$ cat src/rtl/controle_caixas_pkg.sv
// Shared types and widths for the box-packing controller.
// State encoding is fixed so that downstream debug taps can decode it directly.
package controle_caixas_pkg;

    typedef enum logic [1:0] {
        OCIOSO  = 2'b00,
        SELAGEM = 2'b01,
        ESTEIRA = 2'b10
    } estado_t;

    localparam int TIMER_W  = 4;
    localparam int CAIXAS_W = 4;
    localparam int PEND_W   = 2;

endpackage

$ cat src/rtl/controle_caixas_temporizador_estagio.sv
// Loadable 4-bit down-counter timing one phase of a box; one cycle from load to first count.
// Holds at zero once expired; a load always wins over counting, no backpressure.
module temporizador_estagio
    import controle_caixas_pkg::*;
(
    input  logic               clk,
    input  logic               rst_n,
    input  logic               carregar,
    input  logic [TIMER_W-1:0] valor,
    output logic               zero
);

    logic [TIMER_W-1:0] cnt_q;
    logic [TIMER_W-1:0] cnt_d;

    always_comb begin
        cnt_d = cnt_q;
        if (carregar) begin
            cnt_d = valor;
        end else if (cnt_q != '0) begin
            cnt_d = cnt_q - TIMER_W'(1);
        end
    end

    always_ff @(posedge clk) begin
        if (!rst_n) begin
            cnt_q <= '0;
        end else begin
            cnt_q <= cnt_d;
        end
    end

    assign zero = (cnt_q == '0);

endmodule

$ cat src/rtl/controle_caixas.sv
// Box controller: queues dozen pulses, seals and conveys one box at a time, counts stock.
// Box period SEAL_CYCLES+MOVE_CYCLES+1; stalls on full stock, excess dozens raise a sticky overflow.
module controle_caixas
    import controle_caixas_pkg::*;
#(
    parameter int SEAL_CYCLES = 4,
    parameter int MOVE_CYCLES = 3,
    parameter int MAX_CAIXAS  = 10,
    parameter int PEND_DEPTH  = 3
) (
    input  logic                CLOCK,
    input  logic                RESET,
    input  logic                DUZIA_COMPLETA,
    input  logic                ESVAZIAR_ESTOQUE,
    output logic                SELAR,
    output logic                ESTEIRA_CAIXA,
    output logic                CAIXA_PRONTA,
    output logic [CAIXAS_W-1:0] NUM_CAIXAS,
    output logic [PEND_W-1:0]   PENDENTES,
    output logic                ESTOQUE_CHEIO,
    output logic                ERRO_OVERFLOW
);

    localparam logic [TIMER_W-1:0]  SEAL_VAL = TIMER_W'(SEAL_CYCLES - 1);
    localparam logic [TIMER_W-1:0]  MOVE_VAL = TIMER_W'(MOVE_CYCLES - 1);
    localparam logic [CAIXAS_W-1:0] MAX_NUM  = CAIXAS_W'(MAX_CAIXAS);
    localparam logic [PEND_W-1:0]   PEND_MAX = PEND_W'(PEND_DEPTH);

    estado_t             estado_q, estado_d;
    logic [PEND_W-1:0]   pend_q, pend_d;
    logic [CAIXAS_W-1:0] num_q, num_d;
    logic                ovf_q, ovf_d;
    logic                pronta_q, pronta_d;
    logic                selar_q, selar_d;
    logic                esteira_q, esteira_d;

    logic                cheio;
    logic                inicio;
    logic                fim;
    logic                timer_zero;
    logic                timer_load;
    logic [TIMER_W-1:0]  timer_val;

    temporizador_estagio u_temporizador (
        .clk      (CLOCK),
        .rst_n    (RESET),
        .carregar (timer_load),
        .valor    (timer_val),
        .zero     (timer_zero)
    );

    always_comb begin
        cheio  = (num_q == MAX_NUM);
        inicio = (estado_q == OCIOSO) && ((pend_q != '0) || DUZIA_COMPLETA) && !cheio;
        fim    = (estado_q == ESTEIRA) && timer_zero;

        estado_d   = estado_q;
        timer_load = 1'b0;
        timer_val  = SEAL_VAL;
        case (estado_q)
            OCIOSO: begin
                if (inicio) begin
                    estado_d   = SELAGEM;
                    timer_load = 1'b1;
                    timer_val  = SEAL_VAL;
                end
            end
            SELAGEM: begin
                if (timer_zero) begin
                    estado_d   = ESTEIRA;
                    timer_load = 1'b1;
                    timer_val  = MOVE_VAL;
                end
            end
            ESTEIRA: begin
                if (timer_zero) begin
                    estado_d = OCIOSO;
                end
            end
            default: estado_d = OCIOSO;
        endcase

        // A pulse that starts a box directly never touches the queue.
        pend_d = pend_q;
        ovf_d  = ovf_q;
        if (DUZIA_COMPLETA && !inicio) begin
            if (pend_q == PEND_MAX) begin
                ovf_d = 1'b1;
            end else begin
                pend_d = pend_q + PEND_W'(1);
            end
        end else if (!DUZIA_COMPLETA && inicio) begin
            pend_d = pend_q - PEND_W'(1);
        end

        // Clearing on a completion edge keeps the box just finished.
        num_d = num_q;
        if (ESVAZIAR_ESTOQUE) begin
            num_d = fim ? CAIXAS_W'(1) : '0;
        end else if (fim) begin
            num_d = num_q + CAIXAS_W'(1);
        end

        pronta_d  = fim;
        selar_d   = (estado_d == SELAGEM);
        esteira_d = (estado_d == ESTEIRA);
    end

    always_ff @(posedge CLOCK) begin
        if (!RESET) begin
            estado_q  <= OCIOSO;
            pend_q    <= '0;
            num_q     <= '0;
            ovf_q     <= 1'b0;
            pronta_q  <= 1'b0;
            selar_q   <= 1'b0;
            esteira_q <= 1'b0;
        end else begin
            estado_q  <= estado_d;
            pend_q    <= pend_d;
            num_q     <= num_d;
            ovf_q     <= ovf_d;
            pronta_q  <= pronta_d;
            selar_q   <= selar_d;
            esteira_q <= esteira_d;
        end
    end

    assign SELAR         = selar_q;
    assign ESTEIRA_CAIXA = esteira_q;
    assign CAIXA_PRONTA  = pronta_q;
    assign NUM_CAIXAS    = num_q;
    assign PENDENTES     = pend_q;
    assign ESTOQUE_CHEIO = cheio;
    assign ERRO_OVERFLOW = ovf_q;

endmodule

$ cat config.mk
export PLATFORM = ihp-sg13g2
export DESIGN_NAME = controle_caixas
export DESIGN_NICKNAME = d
export VERILOG_FILES = /design/src/rtl/controle_caixas_pkg.sv /design/src/rtl/controle_caixas_temporizador_estagio.sv /design/src/rtl/controle_caixas.sv
export SDC_FILE = /design/constraint.sdc
export NUM_CORES = 1
export LEC_CHECK = 0
export BUFFER_PORTS_ARGS = -buffer_cell sg13g2_buf_2
export CAP_MARGIN = 25
export CORE_AREA = 20 20 83 86
export DETAILED_ROUTE_END_ITERATION = 8
export DIE_AREA = 0 0 103 106
export RECOVER_POWER = 50
export SLEW_MARGIN = 30
export SYNTH_ARGS = -nofsm -noshare
export SYNTH_HDL_FRONTEND = slang
export SYNTH_SLANG_ARGS = --single-unit
$ cat constraint.sdc
create_clock -name CLOCK -period 1 [get_ports CLOCK]
set_input_delay 0.1 -clock CLOCK [delete_from_list [all_inputs] [get_ports CLOCK]]
set_output_delay 0.1 -clock CLOCK [all_outputs]
set_load 0.05 [all_outputs]
# Word-level counts from Yosys, hierarchy flattened
# Index checks and enable logic that the tools add are counted.
[totals]
word_cells = 54
out_inout_bits = 11
regBits = 16
input_bits = 4
[classes]
n_addsub = 4
reduce_logical = 18
n_eq_ne = 7
muxes = 17
[op_table]
columns = ["op", "count"]
rows = [
  ["2-to-1 mux 4 bit", 4],
  ["2-to-1 mux 2 bit", 6],
  ["nonzero test 2 bit", 4],
  ["equality test 2 bit, second input constant", 3],
  ["one-hot mux 2 bit (3 select lines)", 1],
  ["logical AND 1 bit", 5],
  ["2-to-1 mux 1 bit", 5],
  ["adder 4 x 1 -> 4 bit, second input constant", 1],
  ["equality test 2 x 1 -> 1 bit, second input constant", 2],
  ["equality test 4 bit, second input constant", 1],
  ["logical NOT 4 bit", 1],
  ["AND reduction 2 bit", 2],
  ["nonzero test 4 bit", 1],
  ["subtractor 4 x 1 -> 4 bit, second input constant", 1],
  ["logical NOT 1 bit", 3],
  ["adder 2 x 1 -> 2 bit, second input constant", 1],
  ["logical NOT 2 bit", 1],
  ["!= test 2 bit, second input constant", 1],
  ["one-hot mux 1 bit (2 select lines)", 1],
  ["subtractor 2 x 1 -> 2 bit, second input constant", 1],
  ["logical OR 1 bit", 1],
]

# Logic depth before layout (Yosys ltp)
# Gate-level depths: netlist of the first run.
[depth]
depth_word = 8
depth_mapped = 5
ltp_nobuf = 5

# Modules after synthesis
# A second synthesis of the first run with hierarchy kept.
[unflattened]
cells_unflattened = 83
hier_area_um2 = 1349.8
[modules_own_cells]
columns = ["module", "cells_per_inst", "seq_area_each_um2", "instances", "area_each_um2"]
rows = [
  ["controle_caixas", 58, 489.9, 1, 950.7],
  ["temporizador_estagio", 25, 196.0, 1, 399.1],
]

# Least setup slack after synthesis of the first run
# No wires, ideal clock.
[synth_timing]
kind = "flip-flop to flip-flop"
startpoint = "register num_q[1] (netlist: NUM_CAIXAS[1])"
endpoint = "register selar_q (netlist: SELAR)"
n_path_buf = 0
period_less_slack_ns = 1.210
arrival_time_ns = 1.076
path_stages_with_launch = 6
path_slack_ns = -0.210
setup_time_ns = 0.134
required_time_ns = 0.866
cell_sequence = "dfrbpq_1 -> nand2b_1 -> nor2_1 -> nor3_1 -> a21oi_1 -> nor3_1"
[synth_via]
elab_chain_len = 6
[synth_rtl]
columns = ["item", "line_no", "rtl"]
rows = [
  ["from (decl)", "controle_caixas.sv:31", "logic [CAIXAS_W-1:0] num_q, num_d;"],
  ["from (signal assigned)", "controle_caixas.sv:121", "num_q <= num_d;"],
  ["equality test 4 bit", "controle_caixas.sv:53", "cheio = (num_q == MAX_NUM);"],
  ["named net ESTOQUE_CHEIO", "controle_caixas.sv:20", "output logic ESTOQUE_CHEIO,"],
  ["logical NOT 1 bit", "controle_caixas.sv:54", "inicio = (estado_q == OCIOSO) && ((pend_q != '0) || DUZIA_COMPLETA) && !cheio;"],
  ["logical AND 1 bit", "controle_caixas.sv:54", ""],
  ["2-to-1 mux 2 bit", "controle_caixas.sv:62", "if (inicio) begin"],
  ["one-hot mux 2 bit (3 select lines)", "controle_caixas.sv:60", "case (estado_q)"],
  ["equality test 2 x 1 -> 1 bit", "controle_caixas.sv:105", "selar_d = (estado_d == SELAGEM);"],
  ["to (signal assigned)", "controle_caixas.sv:124", "selar_q <= selar_d;"],
  ["to (decl)", "controle_caixas.sv:34", "logic selar_q, selar_d;"],
]
# The timed path passes the listed nets, and every way through them passes these cells.
# A chain may end at the register's enable or synchronous reset.

# Worst setup path in the final report of the first run
[layout_timing]
startpoint = "register u_temporizador.cnt_q[0]"
endpoint = "register num_q[3] (netlist: NUM_CAIXAS[3])"
[layout_via]
elab_chain_len = 3
[layout_rtl]
columns = ["item", "line_no", "rtl"]
rows = [
  ["from (decl)", "controle_caixas_temporizador_estagio.sv:13", "logic [TIMER_W-1:0] cnt_q;"],
  ["from (signal assigned)", "controle_caixas_temporizador_estagio.sv:29", "cnt_q <= cnt_d;"],
  ["logical NOT 4 bit", "controle_caixas_temporizador_estagio.sv:33", "assign zero = (cnt_q == '0);"],
  ["logical AND 1 bit", "controle_caixas.sv:55", "fim = (estado_q == ESTEIRA) && timer_zero;"],
  ["nonzero test 2 bit (no line)", "-", ""],
]
# Every way passes these cells.

==> flow_summary.ini, run 1 <==
[outcome]
run_status = finished, final reports clean

[setup_path]
slowest_delay_ps = 250
r2r_start = u_temporizador.cnt_q[0]$_SDFFE_PN0P_
crit_arrival_ps = 1030
reg2reg_slack_ps = 30
cp_cell_sequence = or4_2 > nor2b_2 > nand4_1 > xor2_1 > nor2_1
path_delay_family = simple AND/OR/NAND/NOR gates
cp.required_ps = 1060
start_kind = flip-flop
cp_max_fo = 3
crit_buf_inv = 0
path_class = flip-flop to flip-flop
r2r-end = NUM_CAIXAS[3]$_SDFFE_PN0P_
cp_slowest_cell = or4_2
rr_worst_depth = 5
endpoint_kind = flip-flop

[timing]
tightest_slew_ps = 221
fmax_mhz = 1030
slew_headroom_pct = 91.2
finalHoldViolations = 0
clock_skew_ps = 6.83
report.final.slew_viol_count = 0
drv_fanout = 0
setup_violations = 0
rsz0062_at_grt = true
hold_ws_ps = 83.6
finalCritPeriodShare_pct = 97.3
min_period_ps = 973

[routing]
drtAntennaViolNets = 0
wl_per_cell_um = 17.7
routed_wl_um = 2090
drc = 0
metal4_length_um = 45
wl_metal3_um = 846
metal2_length_um = 1190
dr.pass1.iters = 4
highest_layer = Metal4
via_count = 590
via_per_inst = 5.00
drtIter0Drc = 18

[pwr]
power.share.sequential_pct = 68.9
totalPowerFinal_mw = 1.17
intPower_uw = 937
p_sw_share_pct = 20.0
p_clk_share_pct = 15.6
p_leak_nw = 137
powerDensity_nw_per_um2 = 725
p_switching_uw = 234
comb_power_share_pct = 15.6
irDropWorstVdd_uv = 4040

[floorplanning]
fp.dieH_um = 106
rows = 16
io_pins = 15
num_tap_cells = 0
fp.dieW_um = 103
core_um2 = 3770
start_util_pct = 33.0
die_area_um2 = 10900

[synthesis]
ys.flop_type = dfrbpq_1
ys_seq_area_share_pct = 55.1
synthCells = 75
avgSynthCellArea_um2 = 16.6
ys_warn_count = 1
ys_seq_elements = 14
synthDistinctLibCells = 20
syn-cell-area_um2 = 1240

[clock_tree]
cts_buffers = 3
cts_root_buffer = buf_2
htree_num_levels = 1
cts_buffer_depth = 2
clk_latency_ps = 180
tritoncts = built
cts.clk_slew.worst_paths_ps = 80
clkSinkCount = 14

[cells_and_area]
regArea_um2 = 697
diodes = 0
multiInputGateArea_um2 = 552
fill_cells = 248
syn_to_final_growth_pct = 29.9
fin_nets = 123
drive_gt1_share_pct = 18.6
fin_util_pct = 42.8

[grt]
grt_use_total_pct = 2.83
grt_pass1_wl_um = 3380
overflow = 0
grt_pass1_vias = 620
antenna_found_initial = 0
grt_max_degree = 9

[placed_design]
portBuffers = 14
hpwl_um = 1660
place.gp.congestion = 0.489

[worst_hold_path]
hold_end = CAIXA_PRONTA$_SDFF_PN0_
hold_path_class = primary input to flip-flop
min_from = RESET
holdPathStages = 2

[flow_run]
maxCapViolations = 0
[layout by cell type, fill, tap and decap left out]
master / n
a21oi_1: 8
a22oi_1: 1
and2_1: 1
and2_2: 1
buf_1: 20
buf_2: 9
buf_8: 1
dfrbpq_1: 8
dfrbpq_2: 6
inv_1: 3
mux2_1: 1
nand2_1: 7
nand2b_1: 2
nand2b_2: 2
nand3_1: 2
nand4_1: 1
nor2_1: 7
nor2_2: 1
nor2b_1: 3
nor2b_2: 1
nor3_1: 8
o21ai_1: 5
or2_1: 1
or4_2: 1
tiehi: 14
xnor2_1: 1
xor2_1: 3
[routing by layer]
metal | GRT usage, % | vias up
Metal5 | 0 | -
Metal1 | - | 336
Metal2 | 7.63 | 242
Metal3 | 4.21 | 12
Metal4 | 0 | 0
[area by class of cell]
type,count,share of cell area [%]
flip-flops and latches,14,43.1
multi-input cells,57,34.1
repair buffers,26,13.4
tie cells,14,6.29
clock buffers,4,2.13
inverters,3,1.01
[power groups by stage]
stage,clock network [mW],registers (mW),logic [mW]
floorplan,0,0.858,0.0878
global placement,0,0.823,0.174
detailed placement,0,0.824,0.177
CTS,0.190,0.806,0.182
global route,0.208,0.806,0.201
finish,0.182,0.807,0.182
[logic make-up after synthesis]
logic type,synth area share [%]
buf+inv,1.31
xor+xnor,4.66
simple gates,26.5
flops,55.1
compound gates,10.3
other cells,0.583
mux,1.46
[registers in the layout (all words and copies together), names as in the netlist]
name and flops:
NUM_CAIXAS 4, u_temporizador.cnt_q 4, SELAR 1, ERRO_OVERFLOW 1
PENDENTES 2, CAIXA_PRONTA 1, ESTEIRA_CAIXA 1
[cell usage after synthesis (2+ instances only)]
library cell / instances / area share, %
xor2_1: 3 / 3.5
nand3_1: 2 / 1.5
nand2b_1: 4 / 2.9
nor2_1: 8 / 4.7
nor3_1: 8 / 5.8
a21oi_1: 8 / 5.8
o21ai_1: 5 / 3.6
dfrbpq_1: 14 / 55
nor2b_1: 3 / 2.2
inv_1: 3 / 1.3
and2_1: 2 / 1.5
nand2_1: 7 / 4.1
[metrics by stage]
| stage | setup slack (ps) | instances | TNS [ps] | instance area, um^2 |
|---|---|---|---|---|
| CTS | 3.02 | 117 | 0 | 1600 |
| floorplan | 1.97 | 88 | 0 | 1350 |
| global placement | 20.4 | 111 | 0 | 1550 |
| global route | -52.0 | 118 | -127 | 1620 |
| detailed placement | 19.9 | 111 | 0 | 1550 |
| finish | 27.1 | 118 | 0 | 1620 |
[worst max path at each step]
stage / depth (start not counted) / end / start
2_1_floorplan: 5 / NUM_CAIXAS[3]$_SDFFE_PN0P_ / ESTEIRA_CAIXA$_SDFF_PN0_
3_3_place_gp: 5 / NUM_CAIXAS[3]$_SDFFE_PN0P_ / u_temporizador.cnt_q[3]$_SDFFE_PN0P_
3_5_place_dp: 5 / NUM_CAIXAS[3]$_SDFFE_PN0P_ / u_temporizador.cnt_q[3]$_SDFFE_PN0P_
4_1_cts: 5 / NUM_CAIXAS[3]$_SDFFE_PN0P_ / u_temporizador.cnt_q[3]$_SDFFE_PN0P_
5_1_grt: 5 / NUM_CAIXAS[3]$_SDFFE_PN0P_ / u_temporizador.cnt_q[0]$_SDFFE_PN0P_
6_report: 5 / NUM_CAIXAS[3]$_SDFFE_PN0P_ / u_temporizador.cnt_q[0]$_SDFFE_PN0P_
[repair_timing]
item	CTS	global route
gates resized for setup	0	5
pin swaps	1	8
hold buffers	0	0
setup buffers	2	1
endpoints found under the setup margin	2	7
Power figures use the tool's default switching activity.
==> inputs of run 2 (changes only) <==
Settings changed: CORE_AREA 20 20 83 86 to 24 24 87 90, DIE_AREA 0 0 103 106 to 0 0 111 114, SETUP_SLACK_MARGIN set to 0.05.
==> flow_summary.ini, run 2 (synthesized netlist as in run 1, its figures left out) <==
[outcome]
run_status = finished, final reports clean

[setup_path]
cp.required_ps = 1050
path_delay_family = simple AND/OR/NAND/NOR gates
cp_max_fo = 4
r2r_start = u_temporizador.cnt_q[3]$_SDFFE_PN0P_
rr_worst_depth = 6
start_kind = flip-flop
endpoint_kind = flip-flop
crit_arrival_ps = 1040
cp_slowest_cell = or4_2
path_class = flip-flop to flip-flop
crit_buf_inv = 1
slowest_delay_ps = 250
crit_cells = 6
cp_cell_sequence = or4_2 > nor2b_2 > buf_2 > nand2_2 > xor2_1 > nor2_1
startpoint = u_temporizador.cnt_q[3]$_SDFFE_PN0P_

[routing]
wl_per_cell_um = 19.5
via_per_inst = 5.23
drtIter0Drc = 54
drc = 0
via_count = 638
dr.pass1.iters = 4
routed_wl_um = 2370
drtAntennaViolNets = 0

[cells_and_area]
multiInputGateArea_um2 = 564
final_cell_mix = buf_1, tiehi, dfrbpq_2, nor3_1
fin_nets = 127
regArea_um2 = 700
design_area_um2 = 1650
fin_util_pct = 43.4
diodes = 0
fill_cells = 252
syn_to_final_growth_pct = 32.5
final_common_cell = buf_1
drive_gt1_share_pct = 20.5

[grt]
overflow = 0
antenna_found_initial = 0
grt_pass1_vias = 635
grt_use_total_pct = 2.81
grt_pass1_wl_um = 3830
grt_max_degree = 9

[floorplanning]
rows = 16
fp.dieH_um = 114
num_tap_cells = 0
fp.dieW_um = 111
start_util_pct = 32.7
core_um2 = 3800
die_area_um2 = 12700
io_pins = 15

[clock_tree]
cts.clk_slew.worst_paths_ps = 80
tritoncts = built
cts_buffer_depth = 2
clk_latency_ps = 170
htree_num_levels = 1
cts_buffers = 3
clkSinkCount = 14
cts_root_buffer = buf_2

[timing]
tightest_slew_ps = 235
hold_ws_ps = 98.7
min_period_ps = 983
slew_headroom_pct = 90.6
finalCritPeriodShare_pct = 98.3
rsz0062_at_grt = true
finalHoldViolations = 0
fmax_mhz = 1020
clock_skew_ps = 5.58
drv_fanout = 0
report.final.slew_viol_count = 0
setup_violations = 0

[pwr]
p_switching_uw = 239
p_leak_nw = 138
p_clk_share_pct = 15.5
comb_power_share_pct = 15.2
intPower_uw = 932
irDropWorstVdd_uv = 3230
power.share.sequential_pct = 69.3
powerDensity_nw_per_um2 = 710
p_sw_share_pct = 20.4

[placed_design]
hpwl_um = 1820
placed_cell_area_um2 = 1540
portBuffers = 14
place.gp.congestion = 0.511

[worst_hold_path]
holdPathStages = 2
min_from = RESET
hold_path_class = primary input to flip-flop

[flow_run]
maxCapViolations = 0
[run 2: power groups by stage]
stage | Clock [mW] | Combinational (mW) | Sequential, mW
2_1_floorplan | 0 | 0.0883 | 0.859
3_3_place_gp | 0 | 0.167 | 0.829
3_5_place_dp | 0 | 0.171 | 0.828
4_1_cts | 0.190 | 0.174 | 0.811
5_1_grt | 0.212 | 0.198 | 0.813
6_report | 0.182 | 0.177 | 0.811
[run 2: final cells by class]
| cell class | count | area share [%] |
|---|---|---|
| Tie cell | 14 | 6.16 |
| Timing Repair Buffer | 30 | 14.1 |
| Multi-Input combinational cell | 57 | 34.2 |
| Inverter | 3 | 0.990 |
| Clock buffer | 4 | 2.09 |
| Sequential cell | 14 | 42.5 |
[run 2: what timing repair did]
item,in CTS,in global routing
resized for setup,3,6
hold buffers,0,0
setup endpoints to repair,3,11
gates cloned,0,0
setup buffers,4,5
pin swaps,2,6
[run 2: worst paths after layout]
check | endpoint | slack [ps]
hold reg to reg | ERRO_OVERFLOW$_SDFFE_PN0P_ | 310
setup / recovery | NUM_CAIXAS[1]$_SDFFE_PN0P_ | 20
setup reg to reg | NUM_CAIXAS[1]$_SDFFE_PN0P_ | 20
hold / removal | CAIXA_PRONTA$_SDFF_PN0_ | 100
[run 2: worst register-to-register path: stages (launching register included)]
cell and delay, ps:
dfrbpq_2 210, or4_2 250, nor2b_2 90, buf_2 100
nand2_2 50, xor2_1 100, nor2_1 70
[run 2: routing by layer]
metal | routed length (um) | GRT usage [%] | part of all wire, % | up-vias
Metal1 | - | - | - | 348
Metal2 | 1280 | 7.17 | 54 | 280
Metal3 | 1070 | 4.43 | 45 | 10
Metal4 | 25 | 0 | 1.1 | 0
Metal5 | 0 | 0 | 0 | -
[run 2: through the flow]
| stage | total power, mW | setup TNS (ps) | setup WS, ps | cells |
|---|---|---|---|---|
| global route | 1.22 | -75.8 | -32.3 | 122 |
| detailed placement | 0.999 | 0 | 30.3 | 110 |
| CTS | 1.17 | 0 | 14.4 | 118 |
| global placement | 0.996 | 0 | 72.8 | 110 |
| floorplan | 0.947 | 0 | 18.1 | 88 |
| finish | 1.17 | 0 | 17.1 | 122 |
==> inputs of run 3 (changes only) <==
Settings changed: ABC_AREA set to 1.
==> flow_summary.ini, run 3 <==
[cells_and_area]
drive_gt1_share_pct = 24.2
fill_cells = 249
fin_cells = 128
diodes = 0
final_common_cell = buf_1
final_cell_mix = buf_1, tiehi, inv_1
syn_to_final_growth_pct = 26.6
fin_nets = 134

[synthesis]
avgSynthCellArea_um2 = 14.9
synth_commonest_cells = dfrbpq_1, inv_1, nor2_1
ys_seq_elements = 14
synth_area_leaders = dfrbpq_1, nor2_1, a21oi_1
synth_top_area_share_pct = 52.4
ys_warn_count = 1
synthCells = 88
post-synth-top-area-cell = dfrbpq_1
syn-cell-area_um2 = 1310
ys_seq_area_share_pct = 52.4
synthDistinctLibCells = 20
ys.flop_type = dfrbpq_1

[clock_tree]
clkSinkCount = 14
htree_num_levels = 1
cts.clk_slew.worst_paths_ps = 80
cts_buffers = 3
postCtsHoldBufs = 0
cts_root_buffer = buf_2
clk_latency_ps = 170
tritoncts = built
cts_buffer_depth = 2

[grt]
overflow = 0
antenna_found_initial = 0
grt_pass1_vias = 577
grt_use_total_pct = 2.59
grt_pass1_wl_um = 3480
grt_max_degree = 8

[timing]
report.final.slew_viol_count = 0
drv_fanout = 0
clock_skew_ps = 3.31
finalCritPeriodShare_pct = 89.8
finalHoldViolations = 0
rsz0062_at_grt = true
slew_headroom_pct = 91.0
tightest_slew_ps = 225
min_period_ps = 898
fmax_mhz = 1110
setup_violations = 0

[outcome]
run_status = finished, final reports clean

[floorplanning]
num_tap_cells = 0
io_pins = 15
start_util_pct = 34.4
die_area_um2 = 12700
fp.dieW_um = 111
fp.dieH_um = 114
core_um2 = 3800
rows = 16

[placed_design]
hpwl_um = 1840
portBuffers = 14
placed_cells = 117
place.gp.congestion = 0.492

[setup_path]
startpoint = SELAR$_SDFF_PN0_
reg2reg_slack_ps = 100
start_kind = flip-flop
cp_max_fo = 5
cp.required_ps = 1050
r2r_start = SELAR$_SDFF_PN0_
endpoint_kind = flip-flop
path_class = flip-flop to flip-flop
crit_arrival_ps = 950

[pwr]
intPower_mw = 1.14
comb_power_share_pct = 30.8
totalPowerFinal_mw = 1.65
irDropWorstVdd_uv = 3030
p_clk_share_pct = 10.3
p_switching_uw = 506
power.share.sequential_pct = 58.9
p_leak_nw = 138
powerDensity_nw_per_um2 = 995
p_sw_share_pct = 30.7

[routing]
routed_wl_um = 2390
drc = 0
wl_per_cell_um = 18.7
via_count = 644
drtIter0Drc = 86
drtAntennaViolNets = 0
dr.pass1.iters = 4
via_per_inst = 5.03

[worst_hold_path]
min_from = RESET
hold_path_class = primary input to flip-flop

[flow_run]
maxCapViolations = 0
==> run 3: worst paths after layout <==
path,depth (start not counted),endpoint
setup / recovery,5,u_temporizador.cnt_q[0]$_SDFFE_PN0P_
hold / removal,3,PENDENTES[0]$_SDFFE_PN0P_
setup reg to reg,5,u_temporizador.cnt_q[0]$_SDFFE_PN0P_
hold reg to reg,2,ERRO_OVERFLOW$_SDFFE_PN0P_
==> run 3: layout make-up <==
class                      instances  area (um^2)  area share [%]
timing repair buffer              24          187            11.3
multi-input combinational         57          553            33.4
clock buffer                       3         27.2            1.64
inverter                          16         90.7            5.47
sequential                        14          699            42.1
tie                               14          102            6.13
==> run 3: worst max-delay path, stage by stage, from the launching register on <==
cell,delay [ps]
dfrbpq_1,230
nor2_1,100
nand2_1,150
a21oi_2,130
nand2_1,100
o21ai_1,60
==> run 3: kinds of logic after synthesis <==
group	share of synthesized area, %
compound gates	9.42
simple gates	28.5
flops	52.4
buf+inv	6.93
xor+xnor	2.22
other cells	0.554
==> run 3: layer usage <==
metal   routed length (um)  share of wire, %  GRT usage (%)
Metal2                1430                60           7.10
Metal3                 936                39           3.72
Metal5                   0                 0              0
Metal4                  27               1.1              0
==> run 3: metrics by stage <==
stage	hold WS (ps)	cell area [um^2]	setup TNS, ps	util, %	worst slack, ps
global placement	286	1550	0	40.7	133
finish	105	1660	0	43.6	102
global route	95.2	1660	-0.993	43.6	-0.993
detailed placement	294	1550	0	40.7	112
CTS	95.2	1590	0	41.8	55.9
floorplan	186	1410	0	-	57.1
==> run 3: power groups by stage <==
stage | logic, mW | registers, mW | clock network, mW
after floorplan | 0.256 | 1.05 | 0
after global placement | 0.436 | 0.974 | 0
after detailed placement | 0.443 | 0.978 | 0
after CTS | 0.444 | 0.958 | 0.183
after global routing | 0.572 | 0.980 | 0.207
final | 0.508 | 0.971 | 0.170
==> run 3: repair_timing <==
action                                  4_1_cts  5_1_grt
setup buffers                                 1        7
pin swaps                                     0        3
endpoints found under the setup margin        1        9
resized for setup                             2       11
